<file path="config.mk">
export PLATFORM = asap7
export DESIGN_NAME = control_fsm
export DESIGN_NICKNAME = d
export VERILOG_FILES = /design/src/rtl/control_fsm.sv
export SDC_FILE = /design/constraint.sdc
export NUM_CORES = 1
export LEC_CHECK = 0
export BUFFER_PORTS_ARGS = -buffer_cell BUFx2_ASAP7_75t_R
export CAP_MARGIN = 10
export CORE_MARGIN = 1
export CORE_UTILIZATION = 56
export CORNER = TC
export CTS_CLUSTER_SIZE = 40
export DETAILED_ROUTE_END_ITERATION = 10
export PLACE_DENSITY = 0.89
export REMOVE_ABC_BUFFERS = 1
export SYNTH_ARGS = -nofsm -noshare
export SYNTH_HDL_FRONTEND = slang
export SYNTH_SLANG_ARGS = --single-unit
</file>
<file path="constraint.sdc">
# times in ps, capacitances in fF
create_clock -name clk -period 650 [get_ports clk]
set_input_delay 130 -clock clk [delete_from_list [all_inputs] [get_ports clk]]
set_output_delay 130 -clock clk [all_outputs]
set_load 0.5 [all_outputs]
</file>
<file path="src/rtl/control_fsm.sv">
// Multi-cycle control unit for the RV32I-subset datapath: walks fetch/decode/execute/
// memory/writeback, drives every datapath select and enable, counts retired instructions.
module control_fsm #(
    parameter int MEM_WAIT = 0,
    parameter int CNT_W    = 16
) (
    input  logic             clk,
    input  logic             reset,
    input  logic [31:0]      instr,
    input  logic [3:0]       status,
    output logic             pcsrc,
    output logic             pc_we,
    output logic             alusrc,
    output logic [3:0]       aluop,
    output logic             mrw,
    output logic             wb,
    output logic             regrw,
    output logic [1:0]       immgen_ctrl,
    output logic [2:0]       state,
    output logic             illegal,
    output logic [CNT_W-1:0] retire_cnt
);
    typedef enum logic [2:0] {
        S_FETCH  = 3'd0,
        S_DECODE = 3'd1,
        S_EXEC   = 3'd2,
        S_MEM    = 3'd3,
        S_WBACK  = 3'd4,
        S_HALT   = 3'd7
    } state_t;

    localparam logic [6:0] OP_R      = 7'b0110011;
    localparam logic [6:0] OP_IALU   = 7'b0010011;
    localparam logic [6:0] OP_LOAD   = 7'b0000011;
    localparam logic [6:0] OP_STORE  = 7'b0100011;
    localparam logic [6:0] OP_BRANCH = 7'b1100011;
    localparam logic [3:0] WAIT_INIT = 4'(MEM_WAIT);

    state_t           state_q, state_d;
    logic [31:0]      ir_q, ir_d;
    logic [3:0]       wait_q, wait_d;
    logic [CNT_W-1:0] retire_q, retire_d;

    logic [6:0] opcode;
    logic [2:0] funct3;
    logic       is_r, is_ialu, is_load, is_store, is_branch;
    logic       br_legal, br_taken, mem_done, in_datapath;
    logic       unused_bits;

    assign opcode      = ir_q[6:0];
    assign funct3      = ir_q[14:12];
    assign is_r        = (opcode == OP_R);
    assign is_ialu     = (opcode == OP_IALU);
    assign is_load     = (opcode == OP_LOAD);
    assign is_store    = (opcode == OP_STORE);
    assign is_branch   = (opcode == OP_BRANCH);
    assign mem_done    = (wait_q == 4'd0);
    assign in_datapath = (state_q == S_EXEC) || (state_q == S_MEM) || (state_q == S_WBACK);
    assign unused_bits = ^{ir_q[31], ir_q[29:15], ir_q[11:7], status[1]};

    // Branches are resolved from the flags of rs1 - rs2; only these four compares are supported.
    always_comb begin
        br_legal = 1'b1;
        br_taken = 1'b0;
        case (funct3)
            3'b000:  br_taken = status[2];
            3'b001:  br_taken = !status[2];
            3'b100:  br_taken = status[3] ^ status[0];
            3'b101:  br_taken = !(status[3] ^ status[0]);
            default: br_legal = 1'b0;
        endcase
    end

    always_comb begin
        state_d  = state_q;
        ir_d     = ir_q;
        wait_d   = wait_q;
        retire_d = retire_q;
        case (state_q)
            S_FETCH: state_d = S_DECODE;
            S_DECODE: begin
                ir_d = instr;
                case (instr[6:0])
                    OP_R, OP_IALU, OP_LOAD, OP_STORE, OP_BRANCH: state_d = S_EXEC;
                    default:                                     state_d = S_HALT;
                endcase
            end
            S_EXEC: begin
                if (is_branch) begin
                    if (br_legal) begin
                        retire_d = retire_q + CNT_W'(1);
                        state_d  = S_FETCH;
                    end else begin
                        state_d = S_HALT;
                    end
                end else if (is_load || is_store) begin
                    wait_d  = WAIT_INIT;
                    state_d = S_MEM;
                end else begin
                    state_d = S_WBACK;
                end
            end
            S_MEM: begin
                if (!mem_done) begin
                    wait_d = wait_q - 4'd1;
                end else if (is_store) begin
                    retire_d = retire_q + CNT_W'(1);
                    state_d  = S_FETCH;
                end else begin
                    state_d = S_WBACK;
                end
            end
            S_WBACK: begin
                retire_d = retire_q + CNT_W'(1);
                state_d  = S_FETCH;
            end
            S_HALT:  state_d = S_HALT;
            default: state_d = S_HALT;
        endcase
    end

    always_ff @(posedge clk or posedge reset) begin
        if (reset) begin
            state_q  <= S_FETCH;
            ir_q     <= '0;
            wait_q   <= '0;
            retire_q <= '0;
        end else begin
            state_q  <= state_d;
            ir_q     <= ir_d;
            wait_q   <= wait_d;
            retire_q <= retire_d;
        end
    end

    // Datapath selects come from the latched instruction; PC update is Mealy on the exit cycle.
    always_comb begin
        pcsrc       = 1'b0;
        pc_we       = 1'b0;
        alusrc      = 1'b0;
        aluop       = 4'b0000;
        mrw         = 1'b0;
        wb          = 1'b0;
        regrw       = 1'b0;
        immgen_ctrl = 2'b00;
        if (in_datapath) begin
            if (is_r) begin
                aluop = {ir_q[30], funct3};
                wb    = 1'b1;
            end else if (is_ialu) begin
                aluop  = (funct3 == 3'b101 && ir_q[30]) ? 4'b1101 : {1'b0, funct3};
                alusrc = 1'b1;
                wb     = 1'b1;
            end else if (is_load) begin
                alusrc = 1'b1;
            end else if (is_store) begin
                alusrc      = 1'b1;
                immgen_ctrl = 2'b01;
            end else if (is_branch) begin
                aluop       = 4'b1000;
                immgen_ctrl = 2'b10;
            end
        end
        if (state_q == S_EXEC && is_branch && br_legal) begin
            pc_we = 1'b1;
            pcsrc = br_taken;
        end
        if (state_q == S_MEM && is_store) begin
            mrw   = 1'b1;
            pc_we = mem_done;
        end
        if (state_q == S_WBACK) begin
            regrw = 1'b1;
            pc_we = 1'b1;
        end
    end

    assign state      = state_q;
    assign illegal    = (state_q == S_HALT);
    assign retire_cnt = retire_q;
endmodule

</file>
# ---- Word level (Yosys, flattened, before mapping)
# Cells that the tools add are included.
# W data, S select, Z words.
dict set report totals {
  regBits 54
  in_bits 38
  output_inout_bits 32
  word_cells 95
}
dict set report op_classes {
  add_sub_neg 2
  n_eq_ne 25
  muxes 45
  bitwise_logic 1
  n_reduce_logical 18
}
# operator n
set ops {}
lappend ops {{$mux W16} 4}
lappend ops {{$pmux W16 S3} 1}
lappend ops {{$mux W4} 10}
lappend ops {{$eq A7 B6 Y1 const B} 4}
lappend ops {{$mux W3} 6}
lappend ops {{$add A16 B1 Y16 const B} 1}
lappend ops {{$mux W1} 15}
lappend ops {{$pmux W3 S5} 1}
lappend ops {{$eq A7 B2 Y1 const B} 2}
lappend ops {{$eq A7 B5 Y1 const B} 2}
lappend ops {{$eq A7 B7 Y1 const B} 2}
lappend ops {{$eq A3 B3 Y1 const B} 4}
lappend ops {{$mux W2} 6}
lappend ops {{$ne A2 B2 Y1 const B} 6}
lappend ops {{$pmux W4 S2} 1}
lappend ops {{$eq A3 B1 Y1 const B} 2}
lappend ops {{$eq A3 B2 Y1 const B} 2}
lappend ops {{$logic_not A3 Y1} 2}
lappend ops {{$reduce_and A5 Y1} 1}
lappend ops {{$reduce_or A5 Y1} 1}
lappend ops {{$logic_and A1 B1 Y1} 4}
lappend ops {{$logic_not A4 Y1} 1}
lappend ops {{$pmux W1 S4} 1}
lappend ops {{$reduce_and A4 Y1} 1}
lappend ops {{other kinds (8)} 11}

# ---- Logic depth before layout (Yosys ltp)
# Gate-level depths: netlist of the first run.
dict set report logic_depth {
  depth_word 7
  mapped_depth 8
  depth_no_buf 6
}

# ---- Least setup slack after synthesis of the first run
# OpenSTA, ideal clock, no wires.
dict set report synth_timing {
  kind {reg2out}
  start {register wait_q[0]}
  end {output pc_we}
  t_arrival_ps 256.9
  t_required_ps 520.0
  slack_ps 263.1
  path_stages_with_launch 8
  n_path_buf 2
  path_cell_list {DFFASRHQNx1 > BUFx2 > AND4x1 > OR4x1 > OR4x1 > AOI21x1 > BUFx3 > INVx1}
}
dict set report synth_between {
  elab_chain_len 3
}
# element line
set synth_rtl {}
lappend synth_rtl {{start, declared} 41} ;# logic [3:0] wait_q, wait_d;
lappend synth_rtl {{start signal, assigned} 131} ;# wait_q <= wait_d;
lappend synth_rtl {{$logic_not A4 Y1} 57} ;# assign mem_done = (wait_q == 4'd0);
lappend synth_rtl {{$mux W1} 168} ;# if (state_q == S_MEM && is_store) begin
lappend synth_rtl {{$mux W1} 172} ;# if (state_q == S_WBACK) begin
lappend synth_rtl {{end, declared} 12} ;# output logic pc_we,
# No other way between the ends.

# ---- Worst setup path in the final report of the first run
dict set report layout_timing {
  start {register state_q[2] (netlist: state[2])}
  end {output pc_we}
}
dict set report layout_between {
  elab_chain_len 6
  word_cells_on_any_way 9
  classes_between {eq/ne: 3; mux: 3; reduce/logical: 3}
}
# element line
set layout_rtl {}
lappend layout_rtl {{start, declared} 39} ;# state_t state_q, state_d;
lappend layout_rtl {{start signal, assigned} 129} ;# state_q <= state_d;
lappend layout_rtl {{$eq A3 B2 Y1} 164} ;# if (state_q == S_EXEC && is_branch && br_legal) begin
lappend layout_rtl {{$logic_and A1 B1 Y1 (2 in a row)} 164}
lappend layout_rtl {{$mux W1} 164}
lappend layout_rtl {{$mux W1} 168}
lappend layout_rtl {{$mux W1 *} 172}
# Every way passes the cells marked *; elsewhere a longest branch is shown, timed or not.

==> qor.txt, run 1 <==
Power share of the combinational group: 33.4%
I/O pin total: 70
First-pass GRT wire length: 834 um
Total Wirelength: 505 um
Slew Limit Headroom: 40.4%
Area contributors post-synth: DFFASRHQNx1, XNOR2x2, OA21x2
TNS Setup: 0 ps
CTS sink count: 34
Root buf cell: BUFx2
Flop pwr share: 45.3%
Num rows: 25
Share of layout cells above drive strength 1: 34.2%
Clk pwr share: 21.3%
Worst vdd ir: 1390 uV
Syn Inst Count: 195
Area of the core: 47.0 um2
Clk_skew: 5.50 ps
Post-Syn Area: 27.5 um2
DRC viols: 0
Power Internal: 122 uW
WHS: 55.8 ps
HPWL after detailed placement: 385 um
Core Util, Final: 73.0%
Fmax: 1980 MHz
Footprint of the multi-input gates: 12.7 um2
Yosys Warn Count: 1
GRT Overall Usage: 8.27%
Worst slack, placed: 210 ps
Cell taking the most area after synthesis: DFFASRHQNx1
FF-to-FF path depth: 6
FF/Latch Area: 12.9 um2
Clock slew at the register clock pins of the worst setup and hold paths: 33 ps
Fin crit share: 77.9%
Pwr Density: 5650 nW/um2
Final setup viols: 0
Most used cell along the critical path: OR4x1
Area share of the largest cell type after synthesis: 46.8%
Die area: 81.2 um2
GRT overflow: 0
Routability congestion estimate from global placement: 0.514
Pins Over Slew Limit: 0
Initial DRC count: 41
Hold path depth: 1
WP data required: 520 ps
Max Cap Viol: 0
Final nets: 315
CP Launch Type: flip-flop
Worst-case clock buffer depth: 2
WL/cell: 1.54 um
Minimum clock period: 506 ps
Starting Density: 58.6%
Via density: 6.11
Crit path capture type: primary output
Crit path cell chain: INVx2 -> OR4x1 -> OR4x1 -> AOI21x1 -> INVx1 -> BUFx2
Syn-to-layout area delta: 24.6%
DRT antenna net count: 0
Via Count: 2003
Tightest Pin Transition: 191 ps
Library cells used by synthesis: 24
Worst min-delay path class: flip-flop to flip-flop
ANT cells: 0
Worst-Skew Late Latency: 52 ps
Slowest Stage Delay on Critical Path: 98 ps
Hold Fails Final Rpt: 0
Crit path max fanout: 17
Vias in the first global route: 1932
H-Tree Depth: 2
Drt first pass iters: 3
RSZ-0062 raised after global routing: false
I/O Buffers: 47
Switching share of total power: 37.2%
Setup ws final: 144 ps
Seq cells post-synth: 34
Switching power: 72.1 uW
Critical path data arrival time: 376 ps
Die width: 9.01 um
Die height: 9.01 um
Crit Path Category: flip-flop to primary output
# Post-CTS Setup Buffers: 0
Register area share after synthesis: 46.8%
Filler cells: 275
Hold_buf cts: 0
Syn Area/Cell: 0.141 um2
Status: finished, final reports clean
PostCTS Resize Cnt: 0
Slowest-stage cell, CP: DFFASRHQNx1
Pleak: 26.6 nW
Pin count of the biggest net entering global routing: 35
Num CTS Buffers: 5
CTS tree: done
## synth_stat cells
cell type	count
BUFx3	2
AND2x2	6
INVx1	32
INVx2	1
BUFx2	4
OAI21x1	4
AO21x1	9
AND5x1	2
OA211x2	1
OA21x2	17
XNOR2x2	13
OR5x1	6
AO32x1	2
TIEHIx1	1
AND3x1	7
OA33x2	1
AND4x1	4
AOI21x1	2
NOR2x1	10
NAND2x1	19
DFFASRHQNx1	34
OR3x1	8
OR4x1	8
XNOR2x1	2
## through the flow
step                power (mW)  area [um2]  std cells
floorplan                0.138        28.5        222
global placement         0.153        33.5        320
detailed placement       0.154        33.5        320
CTS                      0.194        34.3        328
global route             0.201        34.3        328
finish                   0.194        34.3        328
## metal layers
| layer | GRT usage [%] | wire length (um) |
|---|---|---|
| M3 | 16.1 | 245 |
| M7 | 0 | 0 |
| M6 | 0 | 0 |
| M2 | 17.9 | 181 |
| M4 | 3.44 | 58 |
| M5 | 3.38 | 19 |
## sequential cells by signal (all words and copies together) (netlist names)
name,flops
retire_cnt,16
wait_q,4
state,3
ir_q,11
## final timing paths
kind                       slack (ps)                          to                  start
max                               144                       pc_we   state[2]$_DFFE_PP0P_
min                                56       wait_q[3]$_DFFE_PP0P_  wait_q[3]$_DFFE_PP0P_
max reg2reg                       279  retire_cnt[15]$_DFFE_PP0P_   state[2]$_DFFE_PP0P_
min reg2reg                        56       wait_q[3]$_DFFE_PP0P_  wait_q[3]$_DFFE_PP0P_
max in group asynchronous         509         ir_q[1]$_DFFE_PP0P_                  reset
min in group asynchronous         104   retire_cnt[6]$_DFFE_PP0P_                  reset
## critical path: cells and delay by family, from the launching register on
kind | cells | cell delay (ps)
AO/OA/AOI/OAI | 1 | 65
buffers and inverters | 3 | 67
flip-flops | 1 | 98
AND/OR/NAND/NOR | 2 | 88
## cells in the final DEF (no fill, tap or decap)
cell type / count
AOI21x1: 2
OR3x1: 8
AND5x1: 2
NOR2x1: 10
OR5x1: 6
AND4x1: 4
BUFx2: 53
OA211x2: 1
INVx2: 1
BUFx3: 1
OAI21x1: 4
AO32x1: 2
INVx1: 32
AO21x1: 9
DFFASRHQNx1: 34
XNOR2x1: 2
BUFx8: 1
OR4x1: 8
BUFx10: 1
TIEHIx1: 34
OA21x2: 17
AND2x2: 6
AND3x1: 7
OA33x2: 1
NAND2x1: 19
XNOR2x2: 13
## cell type report
type | count | share of cell area (%)
Sequential cell | 34 | 37.6
Multi-Input combinational cell | 121 | 37.0
Timing Repair Buffer | 48 | 10.2
Tie cell | 34 | 4.33
Inverter | 33 | 4.25
Tap cell | 50 | 4.25
Clock buffer | 8 | 2.38
## cell families (layout without fill, tap and decap cells)
| kind of cell | Yosys count | count (layout) | synth area share (%) |
|---|---|---|---|
| and+or+nand+nor | 70 | 70 | 23.7 |
| buffers and inverters | 39 | 89 | 6.99 |
| AOI/OAI and AO/OA | 36 | 36 | 13.5 |
| DFF | 34 | 34 | 46.8 |
| xor gates and xnor gates | 15 | 15 | 8.84 |
| other | 1 | 34 | 0.159 |
## power groups by stage
stage / registers (mW) / clock network (mW) / logic [mW]
finish: 0.0877 / 0.0413 / 0.0648
global placement: 0.0891 / 0 / 0.0637
detailed placement: 0.0894 / 0 / 0.0644
CTS: 0.0876 / 0.0420 / 0.0648
global route: 0.0894 / 0.0434 / 0.0679
floorplan: 0.0863 / 0 / 0.0516
(Power assumes the default switching activity.)
==> inputs of run 2 (changes only) <==
CORE_UTILIZATION = 52   (was 56)
PLACE_DENSITY = 0.84   (was 0.89)
clock period = 530 ps   (was 650 ps; I/O delays follow)
==> run 2 against run 1 <==
Against the previous run:
- clock-buffer cell count stayed put
- die area is 6.0% higher
- combinational power is 23% higher
- worst setup slack worse by 74 ps
- sequential share of layout area is 0.16 points lower
- clock power is 23% higher
- critical endpoint unchanged
==> qor.txt, run 2 (same netlist as run 1, synthesis figures left out) <==
Hold_buf cts: 0 (unchanged)
Starting Density: 54.2% (-4.4 points)
Minimum clock period: 460 ps
CP Launch Type: flip-flop
Hold Fails Final Rpt: 0 (unchanged)
Final nets: 316 (+0.32%)
Crit path capture type: primary output
Total Wirelength: 504 um (-0.20%)
GRT overflow: 0 (unchanged)
WL/cell: 1.52 um (-1.1%)
TNS Setup: 0 ps (unchanged)
Share of layout cells above drive strength 1: 34.4% (+0.24 points)
Num CTS Buffers: 5 (unchanged)
Highest routed layer: M5
Flop pwr share: 45.3% (about the same)
Most used cell along the critical path: OR4x1
Worst Setup SP: state[2]$_DFFE_PP0P_
Power share of the combinational group: 33.4% (about the same)
HPWL after detailed placement: 379 um (-1.6%)
Slowest-stage cell, CP: DFFASRHQNx1
Crit path max fanout: 17 (unchanged)
Pin count of the biggest net entering global routing: 35 (unchanged)
FF-to-FF setup slack: 167 ps (-112 ps)
Worst min-delay path class: flip-flop to flip-flop
Power Internal: 149 uW (+23%)
Die area: 86.1 um2 (+6.0%)
Status: finished, final reports clean
Worst setup endpoint: pc_we
PnR Total Power: 238 uW (+23%)
Worst-Skew Late Latency: 53 ps (about the same)
Crit Path Category: flip-flop to primary output
Worst-case clock buffer depth: 2 (unchanged)
Crit path cell chain: INVx2 -> OR4x1 -> OR4x1 -> AOI21x1 -> BUFx3 -> INVx1 -> BUFx2
Area of the core: 50.8 um2 (+8.0%)
RSZ-0062 raised after global routing: false
# Post-CTS Setup Buffers: 0 (unchanged)
Drt first pass iters: 3 (unchanged)
Switching share of total power: 37.2% (+0.052 points)
Clk_skew: 5.31 ps (-0.191 ps)
M3 WL post-DR: 237 um (-3.3%)
Reg2reg start: retire_cnt[1]$_DFFE_PP0P_
Pwr Density: 6910 nW/um2 (+22%)
Capture point of the worst reg-to-reg path: retire_cnt[15]$_DFFE_PP0P_
CTS sink count: 34 (unchanged)
Fin crit share: 86.9%
Critical path data arrival time: 354 ps (-22 ps)
Die width: 9.28 um (+2.9%)
Fmax: 2170 MHz
Slew Limit Headroom: 42.4% (+2.0 points)
Routability congestion estimate from global placement: 0.524 (+1.8%)
Syn-to-layout area delta: 25.1%
WHS: 56.4 ps (+0.547 ps)
Final setup viols: 0 (unchanged)
FF-to-FF path depth: 5 (-1)
I/O Buffers: 47 (unchanged)
ANT cells: 0 (unchanged)
Slowest Stage Delay on Critical Path: 100 ps (about the same)
Tightest Pin Transition: 184 ps (-6.26 ps)
CTS tree: done
DRC viols: 0 (unchanged)
First-pass GRT wire length: 829 um (-0.60%)
I/O pin total: 70 (unchanged)
Worst vdd ir: 1700 uV (+22%)
Switching power: 88.6 uW (+23%)
Via density: 6.06 (-0.71%)
H-Tree Depth: 2 (unchanged)
WP data required: 424 ps (-96 ps)
Num rows: 26 (+4.0%)
Initial DRC count: 23 (-44%)
GRT Overall Usage: 7.39% (-0.88 points)
Via Count: 2007 (+0.20%)
Most frequent cells in the layout: BUFx2, DFFASRHQNx1, TIEHIx1
Clk pwr share: 21.3% (about the same)
Core Util, Final: 67.8% (-5.1 points)
Pins Over Slew Limit: 0 (unchanged)
Pleak: 26.8 nW (+0.78%)
Commonest non-fill, non-tap cell in the layout: BUFx2
Max Cap Viol: 0 (unchanged)
Vias in the first global route: 1881 (-2.6%)
DRT antenna net count: 0 (unchanged)
Root buf cell: BUFx2
Wl on M2: 195 um (+7.7%)
Max FFs per register: 16 (unchanged)
DR WL M4: 51 um (-12%)
Die height: 9.28 um (+2.9%)
PostCTS Resize Cnt: 0 (unchanged)
Clock slew at the register clock pins of the worst setup and hold paths: 34 ps (about the same)
run 2: cell types whose count changed in the layout (fill, tap and decap cells not counted):
cell,delta
BUFx3,+1
run 2: how the worst min path moves through the flow:
stage | depth (start not counted) | to | startpoint
global placement | 1 | wait_q[3]$_DFFE_PP0P_ | wait_q[3]$_DFFE_PP0P_
global route | 1 | wait_q[3]$_DFFE_PP0P_ | wait_q[3]$_DFFE_PP0P_
CTS | 1 | wait_q[3]$_DFFE_PP0P_ | wait_q[3]$_DFFE_PP0P_
finish | 1 | wait_q[3]$_DFFE_PP0P_ | wait_q[3]$_DFFE_PP0P_
floorplan | 1 | wait_q[3]$_DFFE_PP0P_ | wait_q[3]$_DFFE_PP0P_
detailed placement | 1 | wait_q[3]$_DFFE_PP0P_ | wait_q[3]$_DFFE_PP0P_
run 2: final cells by class:
class                      instances  area (um2)
tie                               34        1.49
inverter                          33        1.46
tap                               52        1.52
multi-input combinational        121        12.7
fill                             302        16.3
sequential                        34        12.9
clock buffer                       8       0.816
timing repair buffer              49        3.60
run 2: worst max-delay path, delay by kind of cell, from the launching register on:
| kind | cells | cell delay, ps |
|---|---|---|
| compound gates | 1 | 13 |
| buf+inv | 4 | 94 |
| flops | 1 | 100 |
| simple gates | 2 | 89 |
run 2: routing by layer:
layer | vias to the layer above | global-route usage, %
M1 | 780 | -
M2 | 1100 | 16.2
M3 | 104 | 14.0
M4 | 23 | 3.68
M5 | 0 | 2.56
M6 | 0 | 0
M7 | - | 0
run 2: power groups by stage:
| stage | Clock, mW | Sequential, mW | Combinational (mW) |
|---|---|---|---|
| finish | 0.0507 | 0.108 | 0.0794 |
| global route | 0.0535 | 0.110 | 0.0834 |
| CTS | 0.0508 | 0.108 | 0.0796 |
| detailed placement | 0 | 0.110 | 0.0791 |
| global placement | 0 | 0.110 | 0.0783 |
| floorplan | 0 | 0.106 | 0.0632 |
run 2: through the flow:
step                instances  cell area (um2)  setup WS [ps]
floorplan                 222             28.5            165
global placement          323             33.6            137
detailed placement        323             33.6            137
CTS                       331             34.5           72.3
global route              331             34.5           56.8
finish                    331             34.5           69.6
==> inputs of run 3 (changes only) <==
BUFFER_PORTS_ARGS = -buffer_cell BUFx3_ASAP7_75t_R   (was -buffer_cell BUFx2_ASAP7_75t_R)
==> run 3 against run 2 <==
Against the previous run:
- hold slack got worse by 0.23 ps
- via count decreased by 1.9%
- final cell count decreased by 0.30%
- combinational power increased by 3.8%
- critical path depth unchanged
- largest cell class unchanged
- largest power group unchanged
==> qor.txt, run 3 (same netlist as run 1, synthesis figures left out) <==
Placed inst area: 34.3 um2 (+2.0%)
Clock slew at the register clock pins of the worst setup and hold paths: 30 ps (-4 ps)
Initial DRC count: 35 (+52%)
Core Util, Final: 69.1% (+1.3 points)
Vias in the first global route: 1870 (-0.58%)
Crit path capture type: primary output
Die width: 9.28 um (unchanged)
Fin crit share: 86.0% (-0.86 points)
DRC viols: 0 (unchanged)
Crit path cell chain: INVx2 -> OR4x1 -> OR4x1 -> AOI21x1 -> BUFx3 -> INVx1 -> BUFx3
Die area: 86.1 um2 (unchanged)
Via Count: 1969 (-1.9%)
Hold path startpoint: wait_q[3]$_DFFE_PP0P_
HPWL after detailed placement: 370 um (-2.3%)
I/O Buffers: 47 (unchanged)
First-pass GRT wire length: 811 um (-2.2%)
Routability congestion estimate from global placement: 0.524 (+0.13%)
TNS Setup: 0 ps (unchanged)
I/O pin total: 70 (unchanged)
Max FFs per register: 16 (unchanged)
Die height: 9.28 um (unchanged)
Starting Density: 54.2% (unchanged)
WP data required: 424 ps (about the same)
Max Cap Viol: 0 (unchanged)
CTS tree: done
Worst-Skew Late Latency: 51 ps (-2 ps)
GRT overflow: 0 (unchanged)
Syn-to-layout area delta: 27.4%
Worst-case clock buffer depth: 2 (unchanged)
Commonest non-fill, non-tap cell in the layout: BUFx3
Area of the core: 50.8 um2 (unchanged)
Slowest-stage cell, CP: DFFASRHQNx1
Final nets: 316 (unchanged)
GRT Overall Usage: 7.17% (-0.22 points)
Filler cells: 291 (-3.6%)
Drt first pass iters: 3 (unchanged)
DRT antenna net count: 0 (unchanged)
Tightest Pin Transition: 188 ps (+3.43 ps)
H-Tree Depth: 2 (unchanged)
Pins Over Slew Limit: 0 (unchanged)
Critical path data arrival time: 350 ps (-5 ps)
Minimum clock period: 456 ps (-4.56 ps)
Hold_buf cts: 0 (unchanged)
WL/cell: 1.45 um (-4.7%)
Num rows: 26 (unchanged)
Slew Limit Headroom: 41.3% (-1.1 points)
CTS sink count: 34 (unchanged)
Hold Fails Final Rpt: 0 (unchanged)
PostCTS Resize Cnt: 0 (unchanged)
Root buf cell: BUFx2
Fmax: 2190 MHz (+1.0%)
# Post-CTS Setup Buffers: 0 (unchanged)
Slowest Stage Delay on Critical Path: 99 ps (about the same)
Num CTS Buffers: 5 (unchanged)
Share of layout cells above drive strength 1: 34.2% (-0.24 points)
Worst min-delay path class: flip-flop to flip-flop
Worst vdd ir: 1590 uV (-6.4%)
ANT cells: 0 (unchanged)
RSZ-0062 raised after global routing: false
Pwr Density: 6820 nW/um2 (-1.2%)
Most frequent cells in the layout: BUFx3, DFFASRHQNx1, TIEHIx1
Crit path max fanout: 17 (unchanged)
Worst Setup SP: state[2]$_DFFE_PP0P_
Pleak: 29.4 nW (+9.8%)
Total Wirelength: 479 um (-5.0%)
Crit Path Category: flip-flop to primary output
Status: finished, final reports clean
Pin count of the biggest net entering global routing: 35 (unchanged)
Via density: 5.97 (-1.6%)
Final setup viols: 0 (unchanged)
CP Launch Type: flip-flop
Post-Layout Cell Count: 330 (-0.30%)
Clk_skew: 4.70 ps (-0.606 ps)
PnR Total Power: 239 uW (+0.62%)
Finished Cell Area: 35.1 um2 (+1.9%)
Reg2reg start: retire_cnt[1]$_DFFE_PP0P_
DP Cell Count: 323 (unchanged)
## run 3: cell type report
class / count / area (um2) / area share, %
Multi-Input combinational cell: 121 / 12.7 / 36.1
Sequential cell: 34 / 12.9 / 36.7
Tap cell: 52 / 1.52 / 4.32
Clock buffer: 7 / 0.773 / 2.20
Timing Repair Buffer: 49 / 4.29 / 12.2
Tie cell: 34 / 1.49 / 4.24
Inverter: 33 / 1.46 / 4.15
## run 3: metal layers
layer,wire [um],up-vias,GRT usage [%]
M1,-,778,-
M7,0,-,0
M2,184,1059,16.5
M4,53,22,3.45
M3,226,110,13.1
M5,15,0,2.32
M6,0,0,0
## run 3: through the flow
step                hold WS [ps]  setup slack, ps
global placement            57.3              136
floorplan                   55.8              165
global route                59.1             60.5
finish                      56.1             74.1
detailed placement          57.9              137
CTS                         56.1             74.9
## run 3: path summary, 6_finish.rpt
| check | endpoint | slack, ps | cells after the start |
|---|---|---|---|
| worst max-delay path | pc_we | 74 | 7 |
| worst min-delay path | wait_q[3]$_DFFE_PP0P_ | 56 | 1 |
| worst max register to register | retire_cnt[15]$_DFFE_PP0P_ | 171 | 5 |
| worst min register to register | wait_q[3]$_DFFE_PP0P_ | 56 | 1 |
| max in group asynchronous | ir_q[5]$_DFFE_PP0P_ | 414 | 3 |
| min in group asynchronous | retire_cnt[6]$_DFFE_PP0P_ | 82 | 3 |
## run 3: report_power, final
group | switching [mW] | internal, mW | total, mW | leakage [nW]
Clock | 0.0242 | 0.0254 | 0.0495 | 0.955
Combinational | 0.0356 | 0.0468 | 0.0824 | 23.1
Sequential | 0.0272 | 0.0803 | 0.108 | 5.42
## run 3: worst max-delay path, delay by kind of cell, from the launching register on
family                 cells  cell delay [ps]
DFF                        1               99
buffers and inverters      4               94
and+or+nand+nor            2               88
AOI/OAI and AO/OA          1               13
